File: src/rtl/exe_pkg.sv
// Shared types for the result buffer: per-entry status flags, occupancy
// states and the error-counter width.
package exe_pkg;

  localparam int ERR_CNT_W = 8;

  typedef struct packed {
    logic zero;
    logic negative;
    logic error;
  } flags_t;

  typedef enum logic [1:0] {
    ST_EMPTY   = 2'd0,
    ST_PARTIAL = 2'd1,
    ST_FULL    = 2'd2
  } occ_state_t;

endpackage

File: src/rtl/wynik_fifo_mem.sv
// Buffer storage: DEPTH x DW register array, one synchronous write port and
// one asynchronous read port. Contents are not reset; the control masks them.
module wynik_fifo_mem #(
  parameter int DEPTH = 4,
  parameter int DW    = 36,
  parameter int AW    = $clog2(DEPTH)
) (
  input  logic          i_clk,
  input  logic          i_we,
  input  logic [AW-1:0] i_waddr,
  input  logic [DW-1:0] i_wdata,
  input  logic [AW-1:0] i_raddr,
  output logic [DW-1:0] o_rdata
);

  logic [DW-1:0] mem_q [DEPTH];

  always_ff @(posedge i_clk) begin
    if (i_we) mem_q[i_waddr] <= i_wdata;
  end

  assign o_rdata = mem_q[i_raddr];

endmodule

File: src/rtl/wynik_bufor.sv
// First-word-fall-through buffer for conversion results with push-time flags.
// Define WYNIK_BUFOR_ERRCNT_EN to build the saturating accepted-error counter.
module wynik_bufor
  import exe_pkg::*;
#(
  parameter int WIDTH = 32,
  parameter int DEPTH = 4
) (
  input  logic                       i_clk,
  input  logic                       i_rst_n,
  input  logic                       i_valid,
  input  logic [WIDTH-1:0]           i_result,
  input  logic                       i_error,
  output logic                       o_ready,
  output logic                       o_valid,
  input  logic                       i_ready,
  output logic [WIDTH-1:0]           o_result,
  output logic                       o_error,
  output logic [2:0]                 o_flags,
  output logic [$clog2(DEPTH):0]     o_count,
  output logic [ERR_CNT_W-1:0]       o_err_cnt,
  output logic [1:0]                 o_state
);

  localparam int AW = $clog2(DEPTH);
  localparam int CW = AW + 1;
  localparam int MW = WIDTH + 4;

  // Handshake: a transfer happens on a rising edge where valid and ready are
  // both 1; o_ready/o_valid depend only on the occupancy state, never on inputs.
  occ_state_t    state_q, state_d;
  logic [CW-1:0] count_q, count_d;
  logic [AW-1:0] wr_ptr_q, wr_ptr_d;
  logic [AW-1:0] rd_ptr_q, rd_ptr_d;
  logic          push, pop;
  flags_t        wr_flags;
  logic [MW-1:0] wr_data, rd_data;

  assign o_ready = (state_q != ST_FULL);
  assign o_valid = (state_q != ST_EMPTY);
  assign push    = i_valid && o_ready;
  assign pop     = o_valid && i_ready;

  always_comb begin
    wr_flags.zero     = (i_result == '0) && !i_error;
    wr_flags.negative = i_result[WIDTH-1];
    wr_flags.error    = i_error;
  end

  assign wr_data = {wr_flags, i_error, i_result};

  always_comb begin
    state_d  = state_q;
    count_d  = count_q;
    wr_ptr_d = wr_ptr_q;
    rd_ptr_d = rd_ptr_q;
    case ({push, pop})
      2'b10: begin
        count_d  = count_q + CW'(1);
        wr_ptr_d = wr_ptr_q + AW'(1);
        state_d  = (count_q == CW'(DEPTH - 1)) ? ST_FULL : ST_PARTIAL;
      end
      2'b01: begin
        count_d  = count_q - CW'(1);
        rd_ptr_d = rd_ptr_q + AW'(1);
        state_d  = (count_q == CW'(1)) ? ST_EMPTY : ST_PARTIAL;
      end
      2'b11: begin
        wr_ptr_d = wr_ptr_q + AW'(1);
        rd_ptr_d = rd_ptr_q + AW'(1);
      end
      default: ;
    endcase
  end

  always_ff @(posedge i_clk or negedge i_rst_n) begin
    if (!i_rst_n) begin
      state_q  <= ST_EMPTY;
      count_q  <= '0;
      wr_ptr_q <= '0;
      rd_ptr_q <= '0;
    end else begin
      state_q  <= state_d;
      count_q  <= count_d;
      wr_ptr_q <= wr_ptr_d;
      rd_ptr_q <= rd_ptr_d;
    end
  end

  wynik_fifo_mem #(
    .DEPTH (DEPTH),
    .DW    (MW),
    .AW    (AW)
  ) u_mem (
    .i_clk   (i_clk),
    .i_we    (push),
    .i_waddr (wr_ptr_q),
    .i_wdata (wr_data),
    .i_raddr (rd_ptr_q),
    .o_rdata (rd_data)
  );

  // Stale storage is hidden whenever the buffer holds nothing.
  assign o_result = o_valid ? rd_data[WIDTH-1:0]  : '0;
  assign o_error  = o_valid ? rd_data[WIDTH]      : 1'b0;
  assign o_flags  = o_valid ? rd_data[MW-1 -: 3]  : 3'b000;
  assign o_count  = count_q;
  assign o_state  = state_q;

`ifdef WYNIK_BUFOR_ERRCNT_EN
  logic [ERR_CNT_W-1:0] err_cnt_q, err_cnt_d;

  always_comb begin
    err_cnt_d = err_cnt_q;
    if (push && i_error && (err_cnt_q != '1)) err_cnt_d = err_cnt_q + ERR_CNT_W'(1);
  end

  always_ff @(posedge i_clk or negedge i_rst_n) begin
    if (!i_rst_n) err_cnt_q <= '0;
    else          err_cnt_q <= err_cnt_d;
  end

  assign o_err_cnt = err_cnt_q;
`else
  assign o_err_cnt = '0;
`endif

endmodule

File: config.mk
export PLATFORM = ihp-sg13g2
export DESIGN_NAME = wynik_bufor
export DESIGN_NICKNAME = d
export VERILOG_FILES = /design/src/rtl/exe_pkg.sv /design/src/rtl/wynik_fifo_mem.sv /design/src/rtl/wynik_bufor.sv
export SDC_FILE = /design/constraint.sdc
export NUM_CORES = 1
export LEC_CHECK = 0
export ABC_AREA = 1
export BUFFER_PORTS_ARGS = -buffer_cell sg13g2_buf_2
export CAP_MARGIN = 25
export CORE_MARGIN = 35
export CORE_UTILIZATION = 40
export CTS_BUF_LIST = sg13g2_buf_16
export CTS_CLUSTER_SIZE = 5
export DETAILED_ROUTE_END_ITERATION = 12
export GPL_ROUTABILITY_DRIVEN = 0
export PLACE_DENSITY = 0.65
export SLEW_MARGIN = 25
export SYNTH_ARGS = -nofsm -noshare
export SYNTH_HDL_FRONTEND = slang
export SYNTH_SLANG_ARGS = --single-unit
File: constraint.sdc
create_clock -name i_clk -period 1.25 [get_ports i_clk]
set_input_delay 0.25 -clock i_clk [delete_from_list [all_inputs] [get_ports i_clk]]
set_output_delay 0.25 -clock i_clk [all_outputs]
set_load 0.01 [all_outputs]
Word-level counts from Yosys, hierarchy flattened
Memory sizes are Yosys's and may differ from the RTL's.
Index checks and enable logic that the tools add are counted.

word-level totals
  output and inout bits = 51
  logic and storage cells = 33
  bits in writable memories = 144
  memories kept = 1
  flip-flop bits (word level) = 9
  input port bits = 37

memory list
  memory       depth  bits a word  rd ports  clocked after Yosys merged registers in  wr ports  RTL line              RTL
  u_mem.mem_q  4      36           1         0                                        1         wynik_fifo_mem.sv:16  logic [DW-1:0] mem_q [DEPTH];

operators by class
  equality and inequality tests = 6
  add/subtract/negate cells = 4
  mux-type cells = 9
  reduce and logical (&&, ||, !) cells = 9

operator list
  kind                                                                    count
  32-bit logical NOT                                                      1
  32-bit two-way mux                                                      1
  3-bit one-hot mux with 2 select lines                                   1
  2-bit by 1-bit adder with 2-bit output (second input constant)          2
  2-bit equality test (second input constant)                             2
  1-bit two-way mux                                                       4
  2-bit one-hot mux with 2 select lines                                   1
  2-bit nonzero test                                                      2
  2-bit OR reduction                                                      2
  3-bit by 1-bit adder with 3-bit output (second input constant)          1
  3-bit by 1-bit equality test with 1-bit output (second input constant)  1
  3-bit by 2-bit equality test with 1-bit output (second input constant)  1
  1-bit logical AND                                                       3
  3-bit two-way mux                                                       1
  3-bit by 1-bit subtractor with 3-bit output (second input constant)     1
  2-bit by 1-bit equality test with 1-bit output (second input constant)  1
  2-bit two-way mux                                                       1
  2-bit != test (second input constant)                                   1
  1-bit logical NOT                                                       1

Longest topological paths before layout
  depth in word-level cells = 4
  depth in mapped cells = 12
  gate-level depth less buffers = 9

Modules after synthesis
From an unflattened synthesis, not the netlist that was laid out.

unflattened totals
  cells, all modules = 1104
  area, all modules = 16081.0 sq um

by module, submodules not included
  module          area each (sq um)  instances  cells each
  wynik_fifo_mem  14622.2            1          976
  wynik_bufor     1458.8             1          128

Worst setup path after synthesis
No wires, ideal clock.

  path type = register to output
  from = register rd_ptr_q[0]
  to = output o_flags[0]
  arrival = 0.853 ns
  setup slack = 0.147 ns
  stages on the path, launching flop included = 9
  required time = 1.000 ns
  path buffers = 4
  cell sequence = dfrbpq_1 > buf_4 > inv_2 > buf_4 > buf_2 > a21oi_1 > o21ai_1 > a21oi_1 > buf_1

on the way
  word-level cells in the longest chain between the ends = 2

RTL lines
  item                      RTL line            RTL
  start: declaration        wynik_bufor.sv:34   logic [AW-1:0] rd_ptr_q, rd_ptr_d;
  start signal: assignment  wynik_bufor.sv:86   rd_ptr_q <= rd_ptr_d;
  memory read 4 x 36 bit    n/a
  3-bit two-way mux         wynik_bufor.sv:106  assign o_flags = o_valid ? rd_data[MW-1 -: 3] : 3'b000;
  end: declaration          wynik_bufor.sv:19   output logic [2:0] o_flags,

Every way passes these cells.

Worst setup path after layout
  from = register rd_ptr_q[0]
  to = output o_result[5]

on the way
  word-level cells in the longest chain between the ends = 2

RTL lines
  item                    RTL line            RTL
  memory read 4 x 36 bit  n/a
  32-bit two-way mux      wynik_bufor.sv:104  assign o_result = o_valid ? rd_data[WIDTH-1:0] : '0;
  end: declaration        wynik_bufor.sv:17   output logic [WIDTH-1:0] o_result,

Every way passes these cells.

==> flow_summary.ini <==
[drt]
drc = 0
avgViaCountPerCell = 5.20
first_iter_violations = 286
wirelength_mm = 28.3
wl_per_cell_um = 24.1
vias = 6100
dr.pass1.iters = 4
final_antenna_net_count = 0

[synthesis]
syn-instance-count = 837
synth-seq-cells = 145
synth_compound_area_frac = 0.179
synth_mux_area_frac = 0
synth_top_area_cell = dfrbpq_1
synth.avg_cell_area_um2 = 16.3
synthXorXnorAreaFrac = 0.00743
synth_area_leaders = dfrbpq_1 (52%), a21oi_1 (7.8%), nor2_1 (6.1%), a21oi_2 (5.3%), o21ai_1 (4.8%)
post-synth-top-count-cell = dfrbpq_1
synthSimpleGateAreaFrac = 0.176
yosysWarnings = 1
yosysSeqAreaShare = 0.520
yosys.cell_types.count = 27
synth_comb_area_leader = compound AO/OA/AOI/OAI gates
synth_flop_cell = dfrbpq_1
synth_commonest_cells = dfrbpq_1 (145), a21oi_1 (117), nor2_1 (114)
synth.top_cell.area_share = 0.520
synth_area_mm2 = 0.0137

[sta]
drv_fanout = 1
final_max_slew_viol_count = 0
period_share = 1.08
worstMarginPinSlew_ps = 276
setup_ws_ps = -96.8
slew_headroom = 0.890
fmax_ghz = 0.742
finalSetupViolations = 36
rsz0062_at_grt = yes
finClkSkew_ps = 4.04
tns_ps = -2170
hold_violations = 0
period_needed_ps = 1350

[cts]
cts_tree = built
htreeDepth = 5
clock-sinks = 145
insertion_delay_ps = 290
clk_pin_slew_ps = 20
clockBufferDepth = 3
cts_made_buffers = 49
ctsRootBufferMaster = buf_16

[final_layout]
drive_gt1_frac = 0.261
nets = 1196
areaGrowthSynthToFinish_pct = 35.6
n_antenna_cell = 0
num-fill-cells = 1828
fin_cells = 1172

[die]
initial_utilization = 0.408
well_tap_count = 0
core_mm2 = 0.0335
dieArea_mm2 = 0.0650
die-width_um = 255
rows = 48
num_io_pins = 88
die_y_um = 255

[global_route]
grt_pass1_wl_mm = 42.9
grt_max_degree = 17
globalRouteOverflowTotal = 0
grtUsageTotal = 0.0571
antenna_found_initial = 0
grt_pass1_vias = 6391

[worst_setup_path]
worstSetupPathType = reg2out
worstPathMaxFanout = 8
cp.required_ps = 1000
crit_path_end_kind = output pin
arrival_ps = 1100
start_kind = register

[placement]
dp_slack_ps = 24.8
dp.cells = 1099
post-dp-hpwl_mm = 21.2
portBuffers = 79

[min_path]
min_path_type = in2async

[status]
violations = max-fanout violations, negative setup slack
status = complete, but fails checks

[job]
cap_violations = 0

[power_and_ir_drop]
leakage_nw = 1090
ir_worst_vdd_mv = 26.1
powerDensity_mw_per_mm2 = 1400
[cells by family after synthesis]
logic type | count (synthesis)
buffers and inverters | 149
AO/OA/AOI/OAI | 239
flip-flops | 145
other | 2
AND/OR/NAND/NOR | 295
XOR/XNOR | 7
[sequential cells by signal, summed over array words and instances (netlist names)]
register and count:
o_count 3, o_state 2, wr_ptr_q 2, rd_ptr_q 2, u_mem.mem_q 136
[what timing repair did]
action | in CTS | in global routing
endpoints found under the setup margin | 37 | 38
hold endpoints to repair | 0 | 0
gates resized for setup | 74 | 33
setup buffers | 4 | 6
hold buffers | 0 | 0
pin swaps | 25 | 22
[cell type report]
type	count	area, µm²	share of cell area
Sequential cell	145	7110	0.384
Multi-Input combinational cell	541	5160	0.278
Clock inverter	15	81.6	0.00441
Timing Repair Buffer	197	2450	0.132
Clock buffer	49	2220	0.120
Inverter	81	470	0.0254
Tie cell	144	1050	0.0564
[path summary, 6_finish.rpt]
kind | start | end | slack [ps] | cells after the start
worst min register to register | u_mem.mem_q[1][35] | u_mem.mem_q[1][35] | 290 | 2
worst max register to register | o_state[0] | u_mem.mem_q[1][29] | 80 | 10
max in group asynchronous | i_rst_n | rd_ptr_q[0] | 780 | 2
worst min-delay path | i_rst_n | o_state[1] | 130 | 1
worst max-delay path | rd_ptr_q[0] | o_result[5] | -100 | 7
min in group i_clk | i_result[4] | u_mem.mem_q[2][4] | 140 | 3
[worst max-delay path, stage by stage, from the launching register on]
cell and delay, ps:
dfrbpq_2 230, inv_8 60, buf_16 90, buf_4 100, nand2b_1 50, nand3_1 90
a21oi_1 100, buf_2 100
[metal layers]
| layer | up-vias | share of wire | routed length (µm) | GRT usage |
|---|---|---|---|---|
| Metal1 | 3347 | - | - | - |
| Metal2 | 2657 | 0.52 | 14800 | 0.136 |
| Metal3 | 96 | 0.46 | 12900 | 0.0965 |
| Metal4 | 0 | 0.021 | 589 | 0 |
| Metal5 | - | 0 | 0 | 0 |
[placed cells by master (no fill, tap or decap), types with 55 or more instances in the layout]
master	netlist	layout
nand2b_1	69	69
buf_16	6	55
dfrbpq_1	145	141
nand2_1	55	55
inv_1	78	92
nor2_1	114	114
a21oi_2	50	88
buf_2	10	99
o21ai_1	72	72
tiehi	1	136
a21oi_1	117	79
[stage by stage]
stage               area (µm²)   util  total power, mW  hold WS (ps)
floorplan                14700      -             14.5           260
global placement         15400  0.461             16.9           269
detailed placement       15400  0.461             17.1           281
CTS                      18200  0.544             25.8           102
global route             18500  0.553             27.4           104
finish                   18500  0.553             26.0           132
[report_power, final]
| part | internal, mW | switching, mW | total, mW |
|---|---|---|---|
| registers | 9.22 | 0.687 | 9.91 |
| logic | 4.07 | 4.29 | 8.36 |
| clock network | 5.71 | 2.04 | 7.75 |
| total | 19.0 | 7.02 | 26.0 |
Power figures use the tool's default switching activity.
